File: src/rtl/serial_logic_unit.sv
// Multi-cycle bitwise logic unit (AND/OR/XOR/NOR), SLICE bits per clock behind valid/ready.
// Optional: define SLU_ZERO_FLAG_EN to register a result==0 flag on entry to DONE.
module serial_logic_unit #(
    parameter int WIDTH = 32,
    parameter int SLICE = 8
) (
    input  logic             clk,
    input  logic             reset_n,
    input  logic             in_valid,
    output logic             in_ready,
    input  logic [1:0]       op,
    input  logic [WIDTH-1:0] first,
    input  logic [WIDTH-1:0] second,
    output logic [WIDTH-1:0] result,
    output logic             out_valid,
    input  logic             out_ready,
    output logic             busy,
    output logic             zero
);

    localparam int NSLICES = WIDTH / SLICE;
    localparam int CW      = (NSLICES > 1) ? $clog2(NSLICES) : 1;

    typedef enum logic [1:0] {
        IDLE = 2'd0,
        BUSY = 2'd1,
        DONE = 2'd2
    } state_t;

    state_t            state_reg, state_next;
    logic [CW-1:0]     cnt_reg, cnt_next;
    logic [WIDTH-1:0]  a_reg, b_reg;
    logic [1:0]        op_reg;
    logic [WIDTH-1:0]  result_reg, result_next;
    logic              accept;
    logic              last_slice;

    function automatic logic [SLICE-1:0] logic_op(input logic [1:0] o,
                                                  input logic [SLICE-1:0] x,
                                                  input logic [SLICE-1:0] y);
        case (o)
            2'b00:   logic_op = x & y;
            2'b01:   logic_op = x | y;
            2'b10:   logic_op = x ^ y;
            default: logic_op = ~(x | y);
        endcase
    endfunction

    assign accept     = (state_reg == IDLE) && in_valid;
    assign last_slice = (cnt_reg == CW'(NSLICES - 1));

    always_comb begin
        state_next = state_reg;
        cnt_next   = cnt_reg;
        case (state_reg)
            IDLE: begin
                if (in_valid) begin
                    state_next = BUSY;
                    cnt_next   = '0;
                end
            end
            BUSY: begin
                if (last_slice) begin
                    state_next = DONE;
                    cnt_next   = '0;
                end else begin
                    cnt_next = cnt_reg + CW'(1);
                end
            end
            DONE: begin
                if (out_ready) begin
                    state_next = IDLE;
                end
            end
            default: begin
                state_next = IDLE;
                cnt_next   = '0;
            end
        endcase
    end

    // Each slice lane is written only on its own counter value; accept clears the whole word.
    generate
        for (genvar gi = 0; gi < NSLICES; gi++) begin : g_slice
            logic [SLICE-1:0] slice_val;
            logic             slice_wr;
            assign slice_val = logic_op(op_reg, a_reg[gi*SLICE +: SLICE], b_reg[gi*SLICE +: SLICE]);
            assign slice_wr  = (state_reg == BUSY) && (cnt_reg == CW'(gi));
            assign result_next[gi*SLICE +: SLICE] = accept   ? {SLICE{1'b0}} :
                                                    slice_wr ? slice_val :
                                                               result_reg[gi*SLICE +: SLICE];
        end
    endgenerate

    always_ff @(posedge clk or negedge reset_n) begin
        if (!reset_n) begin
            state_reg  <= IDLE;
            cnt_reg    <= '0;
            a_reg      <= '0;
            b_reg      <= '0;
            op_reg     <= '0;
            result_reg <= '0;
        end else begin
            state_reg  <= state_next;
            cnt_reg    <= cnt_next;
            result_reg <= result_next;
            if (accept) begin
                a_reg  <= first;
                b_reg  <= second;
                op_reg <= op;
            end
        end
    end

`ifdef SLU_ZERO_FLAG_EN
    logic zero_reg;

    always_ff @(posedge clk or negedge reset_n) begin
        if (!reset_n) begin
            zero_reg <= 1'b0;
        end else if (accept) begin
            zero_reg <= 1'b0;
        end else if ((state_reg == BUSY) && last_slice) begin
            zero_reg <= (result_next == '0);
        end
    end

    assign zero = zero_reg;
`else
    assign zero = 1'b0;
`endif

    assign result    = result_reg;
    assign in_ready  = (state_reg == IDLE);
    assign busy      = (state_reg == BUSY);
    assign out_valid = (state_reg == DONE);

endmodule

File: config.mk
export PLATFORM = asap7
export DESIGN_NAME = serial_logic_unit
export DESIGN_NICKNAME = d
export VERILOG_FILES = /design/src/rtl/serial_logic_unit.sv
export SDC_FILE = /design/constraint.sdc
export NUM_CORES = 1
export LEC_CHECK = 0
export ABC_AREA = 1
export BUFFER_PORTS_ARGS = -buffer_cell BUFx2_ASAP7_75t_R
export CAP_MARGIN = 20
export CORE_MARGIN = 1.2
export CORE_UTILIZATION = 37
export CORNER = BC
export CTS_BUF_LIST = BUFx2_ASAP7_75t_R
export DETAILED_ROUTE_END_ITERATION = 16
export GPL_TIMING_DRIVEN = 1
export PLACE_DENSITY = 0.55
export SLEW_MARGIN = 20
export SYNTH_ARGS = -nofsm -noshare
export SYNTH_HDL_FRONTEND = slang
export SYNTH_SLANG_ARGS = --single-unit
File: constraint.sdc
# times in ps, capacitances in fF
create_clock -name clk -period 195 [get_ports clk]
set_input_delay 29.25 -clock clk [delete_from_list [all_inputs] [get_ports clk]]
set_output_delay 29.25 -clock clk [all_outputs]
set_load 1 [all_outputs]
==> metrics.txt, run 1 <==
largest net degree at the start of global routing 57; Synth area leader DFFASRHQNx1; Hold Path End b_reg[26]; Final WS setup -7.76 ps; critical path arrival 243 ps; FF-to-FF setup slack -8 ps; Commonest cells post-synth DFFASRHQNx1, NAND2x1, OAI21x1, OA21x2, INVx1; cell count after synthesis 610; first-pass detailed-route iteration total 4; via count 6600; Crit Path Class flop to flop; # DRC 0; Detailed Route Iter0 Violations 76; worst slew pin tran 101 ps; Period minus WS final 203 ps; hpwl dp 1350 um; CP max-delay cell DFFASRHQNx1; WL final 1910 um; peak supply drop 11000 uV; Synth top area share 43.3%; via-per-instance ratio 6.13; Initial Util 38.2%; status complete, but fails checks; Fmax 4.93 GHz; Buffers on Ports 104; GRT Overall Usage 7.32%; CTS max path bufs 2; synthesized cell area 89.2 um^2; Post-synth top flop DFFASRHQNx1; Placement Rows 56; Pins Over Slew Limit 0; top area cells in the synthesized netlist DFFASRHQNx1, OAI21x1, OA21x2, NAND2x1, NAND3x1; Worst setup EP type flop; Mean Syn Cell Area 0.146 um^2; Clock Sinks 102; Final Util 50.8%; Max stage delay on crit path 49 ps; worst hold path type input port to flop; TritonCTS buffer count 9; H-tree depth 3; asr flop ratio synth 100%; hold path startpoint second[26]; Final ANT Viol Nets 0; nets 1030; CTS tree done; Tot Pwr 5.14 mW; Ports 106; leakage 62.1 nW; PwrDens 43300 mW/mm^2; WL/cell 1.78 um; Worst Hold Depth 4; reg2reg end b_reg[10]; Clock Latency Late Sink 54 ps; die width 17.9 um; diode count 0; final hold vios 0; worst path cell trace BUFx3, AND2x4, NAND2x2, BUFx24, OA21x2; critical path required time 235 ps; # setup viols final 17; vias in the first global route 6396; share of cells above drive strength 1 46.1%; Synth Warn # 1; count of cell types in the netlist 24; Max Cap Viol 0; Die Height 17.9 um; Seq cells post-synth 102; RD Place Congestion 0.515; r2r worst-path depth 5; Seq/Total Area, Yosys 43.3%; Max Clock Skew 6.46 ps; worst r2r src state_reg[1]; crit start category flop; GR Overflow Total 0; clk slew on worst S/H paths 40 ps; failing checks setup timing; CTS root buf BUFx2; Placeable Area 234 um^2; most common cell in the netlist DFFASRHQNx1; largest fanout on the critical path 56; global-route wire length before repair 3080 um; unrepaired setup endpoints after global routing true; Die ar. 321 um^2; Final Cycle Share 104%; Rel. slew slack 68.3%; area growth from synthesis to layout 32.9%
==> what timing repair did <==
| item | in CTS | in global routing |
|---|---|---|
| cloned | 0 | 1 |
| resized for setup | 0 | 20 |
| hold buffers | 136 | 1 |
| endpoints found under the hold margin | 85 | 1 |
| endpoints found under the setup margin | 3 | 50 |
| setup buffers | 2 | 5 |
| pin swaps | 0 | 2 |
==> power by group <==
| group | switching (mW) | internal (mW) |
|---|---|---|
| Clock | 0.285 | 0.0881 |
| Sequential | 0.426 | 1.30 |
| Combinational | 1.60 | 1.44 |
==> final cells by class <==
cell class              instances  area (um^2)
flip-flops and latches        102         38.7
well taps                     112         3.27
clock inverters                 6        0.554
tie cells                     103         4.51
repair buffers                275         22.1
clock buffers                   9        0.656
fillers                      1251          115
inverters                      42         1.88
multi-input cells             427         46.9
==> how the worst max path moves through the flow <==
| stage | cells past startpoint | end | slack [ps] | start |
|---|---|---|---|---|
| floorplan | 5 | a_reg[0] | 18 | state_reg[1] |
| global placement | 5 | b_reg[31] | 19 | state_reg[1] |
| detailed placement | 6 | a_reg[20] | 17 | state_reg[1] |
| CTS | 3 | out_valid | -6 | state_reg[0] |
| global route | 6 | result[13] | -28 | state_reg[1] |
| finish | 5 | b_reg[10] | -8 | state_reg[1] |
==> worst max-delay path: cells and delay by family, from the launching register on <==
family | cells | cell delay (ps)
compound gates | 1 | 28
buf+inv | 2 | 46
flops | 1 | 49
simple gates | 2 | 34
==> cell families after synthesis <==
kind of cell	count (synthesis)	share of synthesized area, %
AOI/OAI and AO/OA	207	25.4
adders and majority gates	5	0.736
buffers and inverters	79	5.41
DFF	102	43.3
other	2	0.0981
and+or+nand+nor	215	25.0
==> layout by cell type, fill, tap and decap left out, drive strengths merged <==
| cell type | Yosys | final |
|---|---|---|
| AND2 | 31 | 31 |
| AND3 | 7 | 7 |
| AO21 | 12 | 12 |
| AOI21 | 33 | 33 |
| BUF | 37 | 284 |
| DFFASRHQN | 102 | 102 |
| INV | 42 | 48 |
| MAJ | 5 | 5 |
| NAND2 | 89 | 89 |
| NAND3 | 35 | 35 |
| NOR2 | 32 | 32 |
| NOR3 | 6 | 6 |
| OA21 | 77 | 77 |
| OAI21 | 85 | 85 |
| OR2 | 15 | 15 |
| TIEHI | 1 | 102 |
| TIELO | 1 | 1 |
==> layer usage <==
| metal | global-route usage (%) | up-vias | routed length (um) |
|---|---|---|---|
| M1 | - | 2603 | - |
| M2 | 16.5 | 3684 | 764 |
| M3 | 15.0 | 253 | 964 |
| M4 | 2.34 | 60 | 123 |
| M5 | 1.90 | 0 | 59 |
| M6 | 0 | 0 | 0 |
| M7 | 0 | - | 0 |
==> per-stage QoR <==
stage                     cell area, um^2  hold slack, ps  cells  setup WS, ps  setup TNS, ps
after floorplan                      93.6            12.3    711          18.2              0
after global placement                105            41.7    916          19.3              0
after detailed placement              105            41.9    916          17.0              0
after CTS                             116            2.35   1069         -6.39          -10.1
after global routing                  119            1.80   1076         -28.5           -457
final                                 119            9.19   1076         -7.76          -76.1
No activity file was read; power rests on OpenSTA's default activity.
==> run 2: changes to the inputs <==
--- a/config.mk
+++ b/config.mk
@@ -5,13 +5,12 @@
 export SDC_FILE = /design/constraint.sdc
 export NUM_CORES = 1
 export LEC_CHECK = 0
-export ABC_AREA = 1
 export BUFFER_PORTS_ARGS = -buffer_cell BUFx2_ASAP7_75t_R
 export CAP_MARGIN = 20
 export CORE_MARGIN = 1.2
 export CORE_UTILIZATION = 37
 export CORNER = BC
-export CTS_BUF_LIST = BUFx2_ASAP7_75t_R
+export CTS_BUF_LIST = BUFx4_ASAP7_75t_R
 export DETAILED_ROUTE_END_ITERATION = 16
 export GPL_TIMING_DRIVEN = 1
 export PLACE_DENSITY = 0.55
==> run 2 against run 1 <==
Effect of this change: clock skew decreased by 2.8 ps; cell area shrank 8.1%; worst setup slack gained 12 ps; area after synthesis fell by 4.2%; cell count down 4.2%; critical endpoint is now result[17]; clock-buffer cell count grew 1; register-to-register slack improved by 12 ps; the run now ends clean; die area shrank 3.6%; highest routed layer unchanged; largest power group unchanged; global-route usage fell by 0.49 points; sequential cell count stayed put; sequential power down 3%; hold slack lost 7.1 ps.
==> metrics.txt, run 2 <==
status finished clean; via-per-instance ratio 6.06 (-1.1%); count of cell types in the netlist 26 (+8.3%); Initial Util 38.1% (-0.12 points); share of cells above drive strength 1 39.8% (-6.2 points); RD Place Congestion 0.519 (+0.84%); worst slew pin tran 77.2 ps (-24.3 ps); PwrDens 45500 mW/mm^2 (+5.0%); most common cell in the netlist DFFASRHQNx1; # setup viols final 0 (-17); leakage 56.5 nW (-9.0%); largest net degree at the start of global routing 65 (+14%); Clock Sinks 102 (unchanged); Tot Pwr 4.96 mW (-3.5%); Ports 106 (unchanged); Placement Rows 55 (-1.8%); largest fanout on the critical path 32 (-43%); critical path arrival 237 ps (-6 ps); Synth Warn # 1 (unchanged); CTS root buf BUFx4; peak supply drop 10900 uV (-0.58%); Fmax 5.24 GHz (+6.3%); Sequential Power Share 33.7% (+0.2 points); Period minus WS final 191 ps (-12.1 ps); Synth top area share 45.2% (+1.9 points); FF-to-FF setup slack 4 ps (+12 ps); WL final 1680 um (-12%); critical path required time 241 ps (+6 ps); Fin Setup TNS 0 ps (+76.1 ps); Crit Path Class flop to flop; post-CTS resize count 0 (unchanged); worst hold path type input port to flop; Placeable Area 225 um^2 (-3.8%); Final Util 48.5% (-2.3 points); Commonest cells post-synth DFFASRHQNx1, AO21x1, NOR2x1, INVx1; Mean Syn Cell Area 0.145 um^2 (-1.1%); CTS max path bufs 2 (unchanged); nets 986 (-4.3%); CTS tree done; first-pass detailed-route iteration total 3 (-1); Rel. slew slack 75.9% (+7.6 points); combinational share of power 57.9% (-1.3 points); diode count 0 (unchanged); Synth area leader DFFASRHQNx1; Die ar. 310 um^2 (-3.6%); NetSw 1.90 mW (-18%); top area cells in the synthesized netlist DFFASRHQNx1, AO21x1, NOR2x1, XOR2x2, MAJx2; sw frac 38.3% (-6.7 points); TritonCTS buffer count 9 (unchanged); H-tree depth 3 (unchanged); Seq/Total Area, Yosys 45.2% (+1.9 points); CP max-delay cell DFFASRHQNx1; Max stage delay on crit path 56 ps (+7 ps); Final ANT Viol Nets 0 (unchanged); vias in the first global route 6081 (-4.9%); worst path cell trace BUFx6f, XOR2x2, AND2x2, OR3x1, AO32x1; crit start category flop; Worst setup EP type flop; Final Instance Area 109 um^2 (-8.1%); GRT Overall Usage 6.83% (-0.49 points); Detailed Route Iter0 Violations 112 (+47%); fill count 1210 (-3.3%); global-route wire length before repair 2770 um (-10%); most common cell after layout, fill and taps aside BUFx2; Seq cells post-synth 102 (unchanged); asr flop ratio synth 100% (unchanged); clk slew on worst S/H paths 22 ps (-17 ps); Clock Latency Late Sink 50 ps (-3 ps); die width 17.6 um (-1.8%); Max Clock Skew 3.66 ps (-2.80 ps); # DRC 0 (unchanged); Int Pwr 3.06 mW (+8.2%); via count 6252 (-5.3%); cell count after synthesis 591 (-3.1%); area growth from synthesis to layout 27.4%; Pins Over Slew Limit 0 (unchanged); most frequent cells in the layout BUFx2, DFFASRHQNx1, TIEHIx1; Post-DP Area 98.0 um^2 (-6.8%); WL/cell 1.63 um (-8.2%); clock power share 8.4% (+1.1 points); Die Height 17.6 um (-1.8%); GR Overflow Total 0 (unchanged); Max Cap Viol 0 (unchanged); # placed instances 887 (-3.2%); hpwl dp 1200 um (-12%); Finished Layout Cells 1031 (-4.2%); unrepaired setup endpoints after global routing false; Post-synth top flop DFFASRHQNx1; final hold vios 0 (unchanged); Buffers on Ports 104 (unchanged); Final Cycle Share 97.8% (-6.2 points); synthesized cell area 85.5 um^2 (-4.2%)
run 2: what timing repair did:
item,CTS,global route
hold buffers,117,7
setup endpoints to repair,2,0
setup buffers,4,0
hold endpoints to repair,86,7
run 2: metal layers:
metal | track usage (%) | routed length (um)
M4 | 1.73 | 113
M7 | 0 | 0
M2 | 14.7 | 627
M3 | 14.7 | 873
M5 | 2.09 | 66
M6 | 0 | 0
run 2: logic make-up (layout without fill, tap and decap cells):
logic type / count (synthesis) / after routing / share of synthesized area (%)
buf+inv: 104 / 333 / 9.55
fa+ha+maj: 32 / 32 / 4.91
simple gates: 209 / 209 / 21.5
other cells: 2 / 103 / 0.102
flops: 102 / 102 / 45.2
compound gates: 109 / 109 / 12.5
xor+xnor: 33 / 33 / 6.21
run 2: final timing paths:
path	startpoint	end	cells after the start
setup / recovery	op_reg[0]	result[17]	5
hold / removal	first[21]	a_reg[21]	3
min in group asynchronous	reset_n	a_reg[28]	4
hold reg to reg	result[21]	result[21]	2
max in group asynchronous	reset_n	result[5]	5
setup reg to reg	op_reg[0]	result[17]	5
run 2: cell type report:
type	count	area, um^2	area share [%]
clock buffers	10	1.02	0.937
clock inverters	6	0.467	0.428
inverters	67	2.97	2.73
multi-input cells	383	38.7	35.5
flip-flops and latches	102	38.7	35.5
well taps	110	3.21	2.95
tie cells	103	4.51	4.14
repair buffers	250	19.4	17.8
run 2: worst max-delay path: cells and delay by family, from the launching register on:
family          cells  cell delay (ps)
flops               1               56
simple gates        2               33
xor+xnor            1               33
buf+inv             1               26
compound gates      1               21
run 2: stage by stage:
step,worst slack [ps],hold WS (ps)
2_1_floorplan,37.0,12.3
3_5_place_dp,17.0,42.5
3_3_place_gp,19.8,42.5
5_1_grt,0.802,0.0428
6_report,4.30,2.05
4_1_cts,6.27,0.0467
run 2: power by group through the flow:
stage / Clock [mW] / Combinational, mW / Sequential, mW
after CTS: 0.426 / 2.88 / 1.68
final: 0.417 / 2.87 / 1.67
after detailed placement: 0 / 2.80 / 1.71
after global routing: 0.446 / 3.02 / 1.71
after global placement: 0 / 2.76 / 1.70
after floorplan: 0 / 2.66 / 1.63
==> run 3: changes to the inputs <==
--- a/config.mk
+++ b/config.mk
@@ -14,6 +14,7 @@
 export DETAILED_ROUTE_END_ITERATION = 16
 export GPL_TIMING_DRIVEN = 1
 export PLACE_DENSITY = 0.55
+export REMOVE_ABC_BUFFERS = 1
 export SLEW_MARGIN = 20
 export SYNTH_ARGS = -nofsm -noshare
 export SYNTH_HDL_FRONTEND = slang
==> run 3 against run 2 <==
Effect of this change: non-clock buffer count rose by 8; clock-buffer cell count fell by 1; largest cell class unchanged; worst setup slack improved by 2.6 ps.
==> metrics.txt, run 3 (synthesis results as in run 2) <==
Final WS setup 6.89 ps (+2.59 ps); CP bufs+invs 2 (+1); top sig layer M5; Max stage delay on crit path 59 ps (+3 ps); Worst Hold Depth 3 (unchanged); worst path cell trace BUFx6f, AND2x4, BUFx2; clk slew on worst S/H paths 24 ps (+2 ps); unrepaired setup endpoints after global routing false; # DRC 0 (unchanged); WL final 1780 um (+5.9%); Final Cycle Share 96.5% (-1.3 points); PwrDens 45800 mW/mm^2 (+0.72%); Ports 106 (unchanged); CTS root buf BUFx4; Hold Path End a_reg[9]; Pins Over Slew Limit 0 (unchanged); nets 994 (+0.81%); Initial Util 38.1% (unchanged); WL/cell 1.71 um (+5.1%); Fin Setup TNS 0 ps (unchanged); critical path arrival 159 ps (-78 ps); GRT Overall Usage 7.09% (+0.26 points); most common cell after layout, fill and taps aside BUFx2; first-pass detailed-route iteration total 3 (unchanged); most frequent cells in the layout BUFx2, DFFASRHQNx1, TIEHIx1; diode count 0 (unchanged); CTS max path bufs 2 (unchanged); Clock Sinks 102 (unchanged); via count 6294 (+0.67%); Buffers on Ports 104 (unchanged); global-route wire length before repair 2870 um (+3.6%); area growth from synthesis to layout 28.1%; reg2reg end b_reg[24]; r2r worst-path depth 5 (unchanged); Placement Rows 55 (unchanged); worst r2r src state_reg[0]; Max Cap Viol 0 (unchanged); Top delay family on crit path flip-flops; hpwl dp 1260 um (+5.7%); M4 routed WL 140 um (+24%); Final Util 48.8% (+0.28 points); via-per-instance ratio 6.06 (-0.10%); status finished clean; Worst setup EP type primary output; # setup viols final 0 (unchanged); Max Clock Skew 3.87 ps (+0.207 ps); die width 17.6 um (unchanged); TritonCTS buffer count 9 (unchanged); pre-CTS WS 17.3 ps (+0.310 ps); DR WL M3 903 um (+3.4%); Detailed Route Iter0 Violations 123 (+9.8%); RD Place Congestion 0.523 (+0.79%); Crit Path Class flop to primary output; crit start category flop; largest net degree at the start of global routing 46 (-29%); Post-DP Area 98.0 um^2 (unchanged); worst slew pin tran 102 ps (+24.7 ps); Final Instance Area 110 um^2 (+0.58%); Period minus WS final 188 ps (-2.59 ps); CTS tree done; H-tree depth 3 (unchanged); Rel. slew slack 68.2% (-7.7 points); Final ANT Viol Nets 0 (unchanged); share of cells above drive strength 1 40.4% (+0.52 points); Die Height 17.6 um (unchanged); leakage 56.9 nW (+0.79%); GR Overflow Total 0 (unchanged); Placeable Area 225 um^2 (unchanged); Clock Latency Late Sink 50 ps (about the same); vias in the first global route 6180 (+1.6%); peak supply drop 9900 uV (-9.5%); worst hold path type input port to flop; # placed instances 889 (+0.23%); largest fanout on the critical path 4 (-88%); Fmax 5.32 GHz (+1.4%); hold path startpoint first[9]; critical path required time 166 ps (-75 ps); Die ar. 310 um^2 (unchanged); DRT M2 WL 685 um (+9.3%); FF-to-FF setup slack 9 ps (+5 ps); CP max-delay cell DFFASRHQNx1; Finished Layout Cells 1039 (+0.78%); final hold vios 0 (unchanged)
==> run 3: per-layer routing <==
metal	vias to the layer above	track usage [%]
M1	2512	-
M2	3454	15.4
M3	268	15.0
M4	60	2.31
M5	0	1.76
M6	0	0
M7	-	0
==> run 3: how the worst max path moves through the flow <==
stage / start / end / slack [ps] / cells past startpoint
after floorplan: state_reg[0] / a_reg[0] / -260 / 3
after global placement: state_reg[0] / result[29] / 19 / 4
after detailed placement: state_reg[0] / result[29] / 17 / 4
after CTS: state_reg[0] / out_valid / 2 / 3
after global routing: state_reg[0] / in_ready / 0.4 / 3
final: state_reg[0] / out_valid / 7 / 3
==> run 3: through the flow <==
stage | hold slack [ps] | power (mW)
finish | 1.32 | 5.02
global route | 0.0238 | 5.23
CTS | 0.155 | 5.02
detailed placement | 41.3 | 4.52
global placement | 41.8 | 4.46
floorplan | 12.3 | 4.03
==> run 3: cell type report <==
| cell class | instances | area [um^2] |
|---|---|---|
| Sequential cell | 102 | 38.7 |
| Clock buffer | 9 | 0.919 |
| Tap cell | 110 | 3.21 |
| Tie cell | 103 | 4.51 |
| Inverter | 67 | 2.97 |
| Fill cell | 1175 | 115 |
| Timing Repair Buffer | 258 | 19.9 |
| Multi-Input combinational cell | 383 | 38.8 |
| Clock inverter | 7 | 0.583 |
==> run 3: what timing repair did <==
item                                    4_1_cts  5_1_grt
endpoints found under the setup margin        2        2
setup buffers                                 4        4
endpoints found under the hold margin        90        7
hold buffers                                119        7
resized for setup                             0        1
==> run 3: where the power goes <==
group / internal (mW) / switching [mW]
clock: 0.134 / 0.285
sequential: 1.25 / 0.420
combinational: 1.69 / 1.23
total: 3.08 / 1.94
==> run 3: worst min-delay path, stage by stage <==
cell	delay [ps]
BUFx2	10
BUFx2	12
AO21x1	15
